==> src/rtl/spi_target_if.sv <==
// SPI pin bundle between an external host (master) and spi_target (slave).
interface spi_target_if;
  logic SPI_SS;
  logic SPI_SCK;
  logic SPI_MOSI;
  logic SPI_MISO;
  logic SPI_MISO_OE;

  modport master (
    output SPI_SS,
    output SPI_SCK,
    output SPI_MOSI,
    input  SPI_MISO,
    input  SPI_MISO_OE
  );

  modport slave (
    input  SPI_SS,
    input  SPI_SCK,
    input  SPI_MOSI,
    output SPI_MISO,
    output SPI_MISO_OE
  );
endinterface

==> src/rtl/spi_target.sv <==
// SPI mode-0 responder exposing a bank of 2^ADDR_BITS 8-bit registers to an external host.
// Define SPI_TARGET_AUTOINC_EN to advance the address pointer after every data byte.
module spi_target #(
  parameter int unsigned ADDR_BITS = 3
) (
  input  logic                 CLK1,
  input  logic                 RST,
  spi_target_if.slave          spi,
  input  logic [ADDR_BITS-1:0] LOC_RADDR,
  output logic [7:0]           LOC_RDATA,
  input  logic                 LOC_WE,
  input  logic [ADDR_BITS-1:0] LOC_WADDR,
  input  logic [7:0]           LOC_WDATA,
  output logic                 WR_STROBE,
  output logic [ADDR_BITS-1:0] WR_ADDR,
  output logic                 BUSY
);

  localparam int unsigned NumRegs = 2 ** ADDR_BITS;

  localparam logic [1:0] StIdle = 2'd0;
  localparam logic [1:0] StCmd  = 2'd1;
  localparam logic [1:0] StData = 2'd2;

  logic ss_s1_q, ss_s2_q, ss_prev_q;
  logic sck_s1_q, sck_s2_q, sck_prev_q;
  logic mosi_s1_q, mosi_s2_q;

  logic [1:0]           state_q, state_d;
  logic [2:0]           bit_cnt_q, bit_cnt_d;
  logic [7:0]           rx_q, rx_d;
  logic [7:0]           tx_q, tx_d;
  logic                 wr_dir_q, wr_dir_d;
  logic                 load_q, load_d;
  logic [ADDR_BITS-1:0] ptr_q, ptr_d;
  logic [ADDR_BITS-1:0] ptr_step;
  logic                 strobe_q, strobe_d;
  logic [ADDR_BITS-1:0] wr_addr_q, wr_addr_d;
  logic [7:0]           regs_q [NumRegs];
  logic [7:0]           regs_d [NumRegs];

  logic       ss_fall, sck_rise, sck_fall, host_we, busy;
  logic [7:0] byte_in;

  // SS flops reset low so a frame only starts after SS is genuinely seen high then low.
  assign ss_fall  = ss_prev_q & ~ss_s2_q;
  assign sck_rise = sck_s2_q & ~sck_prev_q;
  assign sck_fall = ~sck_s2_q & sck_prev_q;
  assign byte_in  = {rx_q[6:0], mosi_s2_q};
  assign busy     = ~ss_s2_q & ((state_q != StIdle) | ss_fall);

`ifdef SPI_TARGET_AUTOINC_EN
  assign ptr_step = ptr_q + ADDR_BITS'(1);
`else
  assign ptr_step = ptr_q;
`endif

  always_comb begin
    state_d   = state_q;
    bit_cnt_d = bit_cnt_q;
    rx_d      = rx_q;
    tx_d      = tx_q;
    wr_dir_d  = wr_dir_q;
    load_d    = load_q;
    ptr_d     = ptr_q;
    strobe_d  = 1'b0;
    wr_addr_d = wr_addr_q;
    host_we   = 1'b0;

    if (state_q == StIdle) begin
      bit_cnt_d = '0;
      tx_d      = '0;
      load_d    = 1'b0;
      if (ss_fall) begin
        state_d = StCmd;
      end
    end else if (ss_s2_q) begin
      // Deselect: drop any partial byte and pending load.
      state_d   = StIdle;
      bit_cnt_d = '0;
      tx_d      = '0;
      load_d    = 1'b0;
    end else begin
      if (sck_rise) begin
        rx_d      = byte_in;
        bit_cnt_d = bit_cnt_q + 3'd1;
        if (bit_cnt_q == 3'd7) begin
          if (state_q == StCmd) begin
            wr_dir_d = byte_in[7];
            ptr_d    = byte_in[ADDR_BITS-1:0];
            load_d   = ~byte_in[7];
            state_d  = StData;
          end else if (wr_dir_q) begin
            host_we   = 1'b1;
            strobe_d  = 1'b1;
            wr_addr_d = ptr_q;
            ptr_d     = ptr_step;
          end else begin
            load_d = 1'b1;
          end
        end
      end
      if (sck_fall) begin
        if (load_q) begin
          tx_d   = regs_q[ptr_q];
          ptr_d  = ptr_step;
          load_d = 1'b0;
        end else if (state_q == StData && !wr_dir_q) begin
          tx_d = {tx_q[6:0], 1'b0};
        end else begin
          tx_d = '0;
        end
      end
    end
  end

  // Host write is applied last so it wins a same-address collision.
  always_comb begin
    for (int i = 0; i < NumRegs; i++) begin
      regs_d[i] = regs_q[i];
    end
    if (LOC_WE) begin
      regs_d[LOC_WADDR] = LOC_WDATA;
    end
    if (host_we) begin
      regs_d[ptr_q] = byte_in;
    end
  end

  always_ff @(posedge CLK1) begin
    if (RST) begin
      ss_s1_q    <= 1'b0;
      ss_s2_q    <= 1'b0;
      ss_prev_q  <= 1'b0;
      sck_s1_q   <= 1'b0;
      sck_s2_q   <= 1'b0;
      sck_prev_q <= 1'b0;
      mosi_s1_q  <= 1'b0;
      mosi_s2_q  <= 1'b0;
      state_q    <= StIdle;
      bit_cnt_q  <= '0;
      rx_q       <= '0;
      tx_q       <= '0;
      wr_dir_q   <= 1'b0;
      load_q     <= 1'b0;
      ptr_q      <= '0;
      strobe_q   <= 1'b0;
      wr_addr_q  <= '0;
      regs_q     <= '{default: '0};
    end else begin
      ss_s1_q    <= spi.SPI_SS;
      ss_s2_q    <= ss_s1_q;
      ss_prev_q  <= ss_s2_q;
      sck_s1_q   <= spi.SPI_SCK;
      sck_s2_q   <= sck_s1_q;
      sck_prev_q <= sck_s2_q;
      mosi_s1_q  <= spi.SPI_MOSI;
      mosi_s2_q  <= mosi_s1_q;
      state_q    <= state_d;
      bit_cnt_q  <= bit_cnt_d;
      rx_q       <= rx_d;
      tx_q       <= tx_d;
      wr_dir_q   <= wr_dir_d;
      load_q     <= load_d;
      ptr_q      <= ptr_d;
      strobe_q   <= strobe_d;
      wr_addr_q  <= wr_addr_d;
      regs_q     <= regs_d;
    end
  end

  assign spi.SPI_MISO    = tx_q[7];
  assign spi.SPI_MISO_OE = busy;
  assign BUSY            = busy;
  assign LOC_RDATA       = regs_q[LOC_RADDR];
  assign WR_STROBE       = strobe_q;
  assign WR_ADDR         = wr_addr_q;

endmodule

==> src/flat_wrapper.sv <==
// flat-port wrapper written by rule: the top's interface ports become plain ports
module spi_target_flat 
#(
  parameter int unsigned ADDR_BITS = 3
)
  (CLK1, RST, LOC_RADDR, LOC_RDATA, LOC_WE, LOC_WADDR, LOC_WDATA, WR_STROBE, WR_ADDR, BUSY, spi_SPI_SS, spi_SPI_SCK, spi_SPI_MOSI, spi_SPI_MISO, spi_SPI_MISO_OE);
  spi_target_if spi_i ();
  input  logic CLK1;
  input  logic RST;
  input  logic [ADDR_BITS-1:0] LOC_RADDR;
  output logic [7:0] LOC_RDATA;
  input  logic LOC_WE;
  input  logic [ADDR_BITS-1:0] LOC_WADDR;
  input  logic [7:0] LOC_WDATA;
  output logic WR_STROBE;
  output logic [ADDR_BITS-1:0] WR_ADDR;
  output logic BUSY;
  input wire logic [$bits(spi_i.SPI_SS)-1:0] spi_SPI_SS;
  input wire logic [$bits(spi_i.SPI_SCK)-1:0] spi_SPI_SCK;
  input wire logic [$bits(spi_i.SPI_MOSI)-1:0] spi_SPI_MOSI;
  output wire logic [$bits(spi_i.SPI_MISO)-1:0] spi_SPI_MISO;
  output wire logic [$bits(spi_i.SPI_MISO_OE)-1:0] spi_SPI_MISO_OE;
  assign spi_i.SPI_SS = spi_SPI_SS;
  assign spi_i.SPI_SCK = spi_SPI_SCK;
  assign spi_i.SPI_MOSI = spi_SPI_MOSI;
  assign spi_SPI_MISO = spi_i.SPI_MISO;
  assign spi_SPI_MISO_OE = spi_i.SPI_MISO_OE;
  spi_target #(.ADDR_BITS(ADDR_BITS)) u_core (.CLK1(CLK1), .RST(RST), .spi(spi_i), .LOC_RADDR(LOC_RADDR), .LOC_RDATA(LOC_RDATA), .LOC_WE(LOC_WE), .LOC_WADDR(LOC_WADDR), .LOC_WDATA(LOC_WDATA), .WR_STROBE(WR_STROBE), .WR_ADDR(WR_ADDR), .BUSY(BUSY));
endmodule
==> config.mk <==
export PLATFORM = ihp-sg13g2
export DESIGN_NAME = spi_target_flat
export DESIGN_NICKNAME = d
export VERILOG_FILES = /design/src/rtl/spi_target_if.sv /design/src/rtl/spi_target.sv /design/src/flat_wrapper.sv
export SDC_FILE = /design/constraint.sdc
export NUM_CORES = 1
export LEC_CHECK = 0
export ABC_AREA = 1
export BUFFER_PORTS_ARGS = -buffer_cell sg13g2_buf_2
export CORE_ASPECT_RATIO = 0.75
export CORE_MARGIN = 20
export CORE_UTILIZATION = 56
export CTS_BUF_LIST = sg13g2_buf_16
export DETAILED_ROUTE_END_ITERATION = 7
export PLACE_DENSITY = 0.78
export SYNTH_ARGS = -nofsm -noshare
export SYNTH_HDL_FRONTEND = slang
export SYNTH_SLANG_ARGS = --single-unit
==> constraint.sdc <==
create_clock -name CLK1 -period 1 [get_ports CLK1]
set_clock_uncertainty 0.05 [all_clocks]
set_input_delay 0.25 -clock CLK1 [delete_from_list [all_inputs] [get_ports CLK1]]
set_output_delay 0.25 -clock CLK1 [all_outputs]
set_load 0.05 [all_outputs]
==> results of run 1 <==
[metal layers]
| metal | part of all wire | up-vias | GRT usage |
|---|---|---|---|
| Metal1 | - | 4055 | - |
| Metal2 | 0.36 | 4497 | 0.352 |
| Metal4 | 0.21 | 175 | 0.0211 |
| Metal3 | 0.40 | 1436 | 0.248 |
| Metal5 | 0.038 | - | 0.00830 |
[path summary, 6_finish.rpt]
| kind | cells past startpoint | slack (ns) | endpoint |
|---|---|---|---|
| max | 10 | -0.63 | u_core.regs_q[40] |
| min | 2 | 0.13 | u_core.mosi_s1_q |
| max reg2reg | 10 | -0.63 | u_core.regs_q[40] |
| min reg2reg | 1 | 0.21 | u_core.ss_s2_q |
[cell families after synthesis]
group | count (synthesis) | share of synthesized area
AOI/OAI and AO/OA | 171 | 0.127
buffers and inverters | 148 | 0.107
and+or+nand+nor | 557 | 0.368
DFF | 101 | 0.393
other | 1 | 0.000576
muxes | 3 | 0.00432
[cell type report]
class	instances	area (sq um)	area share
tie	101	733	0.0387
clock buffer	17	771	0.0407
timing repair buffer	363	4570	0.241
sequential	101	5010	0.265
multi-input combinational	731	7300	0.385
inverter	63	494	0.0261
clock inverter	11	59.9	0.00316
[synthesized netlist by cell type (6+ instances only)]
cell type and n:
a21oi_1 103, a21oi_2 6, a22oi_1 7, buf_1 36
buf_2 17, buf_4 20, buf_8 12, dfrbpq_1 101
inv_1 54, inv_2 8, nand2_1 287, nand2_2 16
nand3_1 97, nand4_1 66, nor2_1 54, nor2b_1 12
nor3_1 8, nor3_2 6, o21ai_1 54
[sequential cells by signal (all words and copies together) (netlist names)]
signal,flops
u_core.regs_q,64
u_core.rx_q,7
u_core.mosi_s2_q,1
u_core.WR_STROBE,1
u_core.sck_s2_q,1
u_core.load_q,1
u_core.mosi_s1_q,1
u_core.WR_ADDR,3
u_core.bit_cnt_q,3
u_core.ss_prev_q,1
u_core.ptr_q,3
u_core.ss_s1_q,1
u_core.ss_s2_q,1
u_core.wr_dir_q,1
u_core.state_q,2
u_core.tx_q,8
u_core.sck_prev_q,1
u_core.sck_s1_q,1
[report_power, final]
part | switching, mW | internal (mW)
Combinational | 0.540 | 0.315
Clock | 1.44 | 2.49
Sequential | 0.0402 | 5.56
[cell usage in the layout, fill, tap and decap left out]
cell type  instances
nor3_2            10
nand3_1           97
buf_4             24
a21o_2             1
nand2_2          152
nor4_2             1
dfrbpq_2          36
tiehi            101
nor2b_1            9
mux2_2             2
a21oi_1           36
inv_4             15
nand2_1          151
buf_8             84
dfrbpq_1          65
nand2b_1           5
a22oi_1            7
mux2_1             1
buf_2             65
nor2_1            29
inv_2             15
nor2b_2            3
a21oi_2           73
nand4_1           66
inv_8              1
inv_1             42
inv_16             1
nor2_2            30
buf_1            183
nor3_1             4
o21ai_1           54
buf_16            24
[timing repair]
item                                    CTS  global route
gates resized for setup                 283           171
hold buffers                              0             0
endpoints found under the setup margin  100           103
pin swaps                                85            74
setup buffers                            59            41
==> results.json, run 1 <==
{
  "status": "finished, violations left",
  "violations": "max-fanout violations, negative setup slack",
  "wl_per_cell_um": 38.2,
  "slowest_delay_ns": 0.24,
  "regToRegStartpoint": "u_core.bit_cnt_q[0]",
  "ant_nets": 0,
  "critPathBufInv": 4,
  "io_buffers": 34,
  "root_buffer": "buf_16",
  "final_area_sq_um": 18900,
  "dr_total_vias": 10200,
  "worstSetupPathType": "reg2reg",
  "cap_violations": 0,
  "netlist_area_sq_um": 12600,
  "dp_cells": 1276,
  "final_util": 0.878,
  "drv_fanout": 1,
  "drive_gt1_frac": 0.387,
  "routabilityCongestion": 0.549,
  "holdCritStartpoint": "spi_SPI_MOSI",
  "routed_wl_mm": 53.1,
  "path_cells": "nand3_1 > nor2_2 > buf_8 > buf_8 > nand3_1 > buf_4 > buf_1 > nand2_1 > nand2_2 > a21oi_1",
  "crit_family": "simple AND/OR/NAND/NOR gates",
  "cp_slowest_cell": "dfrbpq_1",
  "worstMarginPinSlew_ns": 0.293,
  "grt_overflow": 0,
  "place_hpwl_mm": 27.0,
  "finalNetCount": 1398,
  "crit_path_start_kind": "register",
  "timing.final.hold_violations": 0,
  "firstDrtPassIters": 5,
  "whs_ns": 0.127,
  "powerDensity_nw_per_um2": 549,
  "metal4_length_mm": 10.9,
  "core_sq_um": 21600,
  "viasPerCell": 7.33,
  "placed_area_sq_um": 15100,
  "yosysSeqAreaShare": 0.393,
  "cts_tree": "done",
  "clock_sink_count": 101,
  "setup_viol": 103,
  "final.setup.worst_slack_ns": -0.630,
  "finalPower_mw": 10.4,
  "die_y_um": 170,
  "io_pins": 35,
  "worstPathArrival_ns": 1.66,
  "dr_wl_metal3_mm": 21.0,
  "synthCells": 981,
  "synth_top_cell_by_area": "dfrbpq_1",
  "grt_usage": 0.154,
  "drtIter0Drc": 1396,
  "slew_headroom": 0.883,
  "die_area_sq_um": 36200,
  "area_delta_synth_final_pct": 50.3,
  "cts_max_level": 4,
  "grt_max_degree": 17,
  "fp.dieW_um": 213,
  "n_antenna_cell": 0,
  "drt_drc_violations_left": 0,
  "timing.fmax_mhz": 613,
  "final_max_slew_viol_count": 0,
  "rsz0062_at_grt": "true",
  "fin_crit_ns": 1.63,
  "clockBufferDepth": 2,
  "synth_area_leaders": "dfrbpq_1, nand2_1, a21oi_1",
  "synth_cell_type_count": 26,
  "synth-main-ff-cell": "dfrbpq_1",
  "first_global_vias": 8593,
  "p_leak_nw": 380,
  "grt_pass1_wl_mm": 62.0,
  "cts.clk_slew.worst_paths_ns": 0.03,
  "num_rows": 33,
  "instances_no_fill": 1387,
  "finalCritPeriodShare": 1.63,
  "cts_buffers": 17,
  "metal2_length_mm": 19.2,
  "start_util": 0.585,
  "crit_fanout": 8,
  "ys_ff_latch": 101,
  "crit_path_end_kind": "register",
  "avgSynthCellArea_sq_um": 12.8,
  "tns_ns": -42.58,
  "hold_class": "in2reg",
  "crit_required_ns": 1.03,
  "worstSkewPairLatency_ns": 0.22,
  "pre_cts_slack_ns": -0.404,
  "startpoint": "u_core.bit_cnt_q[0]",
  "antenna_found_initial": 0,
  "nWellTaps": 0,
  "synth_warnings": 1,
  "netlist.area_leader.share": 0.393,
  "peakVddDrop_mv": 14.4,
  "fillCellCount": 586
}
Power figures use the tool's default switching activity.
==> run 2: changes to the inputs <==
- BUFFER_PORTS_ARGS: -buffer_cell sg13g2_buf_2 -> -buffer_cell sg13g2_buf_4
==> run 2 against run 1 <==
Effect of this change: the run still ends with max-fanout violations, negative setup slack unresolved; cell count fell by 1.0%; clock power barely moved; core utilization fell by 0.12 points; first-iteration DRC count fell by 8.0%; combinational power fell by 2.9%; global-route usage fell by 0.43 points; critical path depth rose by 1; sequential power barely moved; fmax rose by 13%; final area fell by 0.13%.
==> results.json, run 2 (same netlist as run 1, synthesis figures left out) <==
{
  "layout_commonest_cell": "buf_1",
  "peakVddDrop_mv": 15.1,
  "cts_max_level": 4,
  "cts.clk_slew.worst_paths_ns": 0.03,
  "finalPower_mw": 10.3,
  "final_max_slew_viol_count": 0,
  "cts_hold_buf": 0,
  "timing.final.hold_violations": 0,
  "routabilityCongestion": 0.550,
  "slowest_delay_ns": 0.21,
  "n_antenna_cell": 0,
  "ff2ff_setup_slack_ns": -0.44,
  "power.internal_mw": 8.37,
  "pre_cts_slack_ns": -0.310,
  "switching_share": 0.189,
  "finalCritPeriodShare": 1.44,
  "crit_fanout": 7,
  "worst_path_most_repeated_cell": "nand2_2",
  "worstSkewPairLatency_ns": 0.23,
  "p_clk_frac": 0.378,
  "grt_max_degree": 17,
  "die_area_sq_um": 36200,
  "hold_end": "u_core.ss_s1_q",
  "rsz0062_at_grt": "true",
  "io_pins": 35,
  "crit_path_end_kind": "register",
  "powerDensity_nw_per_um2": 546,
  "holdCritStartpoint": "spi_SPI_SS",
  "core_sq_um": 21600,
  "crit_required_ns": 1.03,
  "setup_viol": 103,
  "dp_cells": 1278,
  "status": "finished, violations left",
  "grt_pass1_wl_mm": 60.2,
  "start_util": 0.585,
  "power_frac_seq": 0.542,
  "slew_headroom": 0.881,
  "drtIter0Drc": 1285,
  "io_buffers": 34,
  "firstDrtPassIters": 5,
  "clock_sink_count": 101,
  "fp.dieW_um": 213,
  "r2r.worst_path.cells": 11,
  "final_cell_mix": "buf_1, nand2_2, nand2_1",
  "place_hpwl_mm": 27.4,
  "nWellTaps": 0,
  "finalNetCount": 1380,
  "crit_path_start_kind": "register",
  "clockBufferDepth": 2,
  "ant_nets": 0,
  "r2r-end": "u_core.regs_q[58]",
  "die_y_um": 170,
  "min_path_cells": 2,
  "drv_fanout": 1,
  "antenna_found_initial": 0,
  "wl_per_cell_um": 36.3,
  "path_cells": "inv_4 > nand2_2 > nand2_2 > nor2_2 > buf_8 > buf_16 > nand3_1 > buf_2 > nand2_2 > nand2_2 > a21oi_2",
  "drive_gt1_frac": 0.374,
  "routed_wl_mm": 49.9,
  "cap_violations": 0,
  "grt_usage": 0.150,
  "power.switching_mw": 1.96,
  "dr_total_vias": 9889,
  "p_leak_nw": 384,
  "reg.largest.list": "u_core.regs_q x64, u_core.tx_q x8, u_core.rx_q x7",
  "grt_overflow": 0,
  "regToRegStartpoint": "u_core.state_q[1]",
  "area_delta_synth_final_pct": 50.1,
  "root_buffer": "buf_16",
  "worstPathArrival_ns": 1.48,
  "fillCellCount": 600,
  "fin_crit_ns": 1.44,
  "timing.fmax_mhz": 692,
  "critPathBufInv": 4,
  "worstMarginPinSlew_ns": 0.298,
  "viasPerCell": 7.20,
  "final_util": 0.877,
  "crit_family": "simple AND/OR/NAND/NOR gates",
  "num_rows": 33,
  "worstSetupPathType": "reg2reg",
  "cp_slowest_cell": "nand3_1",
  "combPwrFrac": 0.080,
  "drt_drc_violations_left": 0,
  "violations": "max-fanout violations, negative setup slack",
  "instances_no_fill": 1373,
  "final.setup.worst_slack_ns": -0.444,
  "max_flop_register": "u_core.regs_q",
  "hold_class": "in2reg",
  "largest_reg_flops": 64,
  "cts_tree": "done",
  "first_global_vias": 8359,
  "cts_buffers": 17
}
==> run 2: changes by cell type in the layout (fill, tap and decap cells not counted), moves of 11 or more <==
cell	delta
buf_1	-12
buf_4	+17
buf_8	-11
buf_2	-18
==> run 2: through the flow <==
step	hold WS [ns]	area, sq um	TNS [ns]
after floorplan	0.196	13900	-3.43
after global placement	0.198	15300	-18.16
after detailed placement	0.203	15300	-19.81
after CTS	0.104	17900	-17.59
after global routing	0.116	18900	-35.20
final	0.131	18900	-32.06
==> run 2: how the worst max path moves through the flow <==
stage | endpoint | cells past startpoint | start | slack [ns]
final | u_core.regs_q[58] | 11 | u_core.state_q[1] | -0.44
after global routing | u_core.regs_q[23] | 9 | u_core.bit_cnt_q[1] | -0.50
after CTS | LOC_RDATA[1] | 5 | u_core.regs_q[49] | -0.26
after detailed placement | u_core.regs_q[27] | 9 | LOC_WE | -0.31
after global placement | LOC_RDATA[0] | 7 | LOC_RADDR[2] | -0.29
after floorplan | LOC_RDATA[0] | 5 | LOC_RADDR[2] | -0.25
==> run 2: what timing repair did <==
action / 4_1_cts / 5_1_grt
pin swaps: 85 / 76
setup buffers: 48 / 30
gates cloned: 0 / 0
endpoints found under the setup margin: 95 / 103
gates resized for setup: 237 / 180
==> run 2: final cells by class <==
type	instances	area, sq um	share of cell area
sequential	101	5000	0.264
inverter	63	475	0.0251
clock inverter	15	81.6	0.00432
timing repair buffer	345	4570	0.242
multi-input combinational	731	7280	0.385
clock buffer	17	771	0.0408
tie	101	733	0.0388
==> run 2: metal layers <==
metal	wire length, um	GRT usage
Metal2	19400	0.351
Metal3	20000	0.244
Metal4	8620	0.0119
Metal5	1840	0.00531
==> run 2: worst reg2reg max path, stage by stage, from the launching register on <==
cell and delay, ns:
dfrbpq_2 0.20, inv_4 0.04, nand2_2 0.06, nand2_2 0.07, nor2_2 0.10, buf_8 0.12
buf_16 0.08, nand3_1 0.21, buf_2 0.17, nand2_2 0.05, nand2_2 0.08, a21oi_2 0.09
==> run 2: power groups by stage <==
stage	combinational, mW	sequential, mW	clock (mW)
CTS	0.712	5.59	3.83
detailed placement	0.624	5.63	0
finish	0.830	5.60	3.90
global placement	0.617	5.63	0
global route	0.866	5.60	4.01
floorplan	0.402	5.62	0
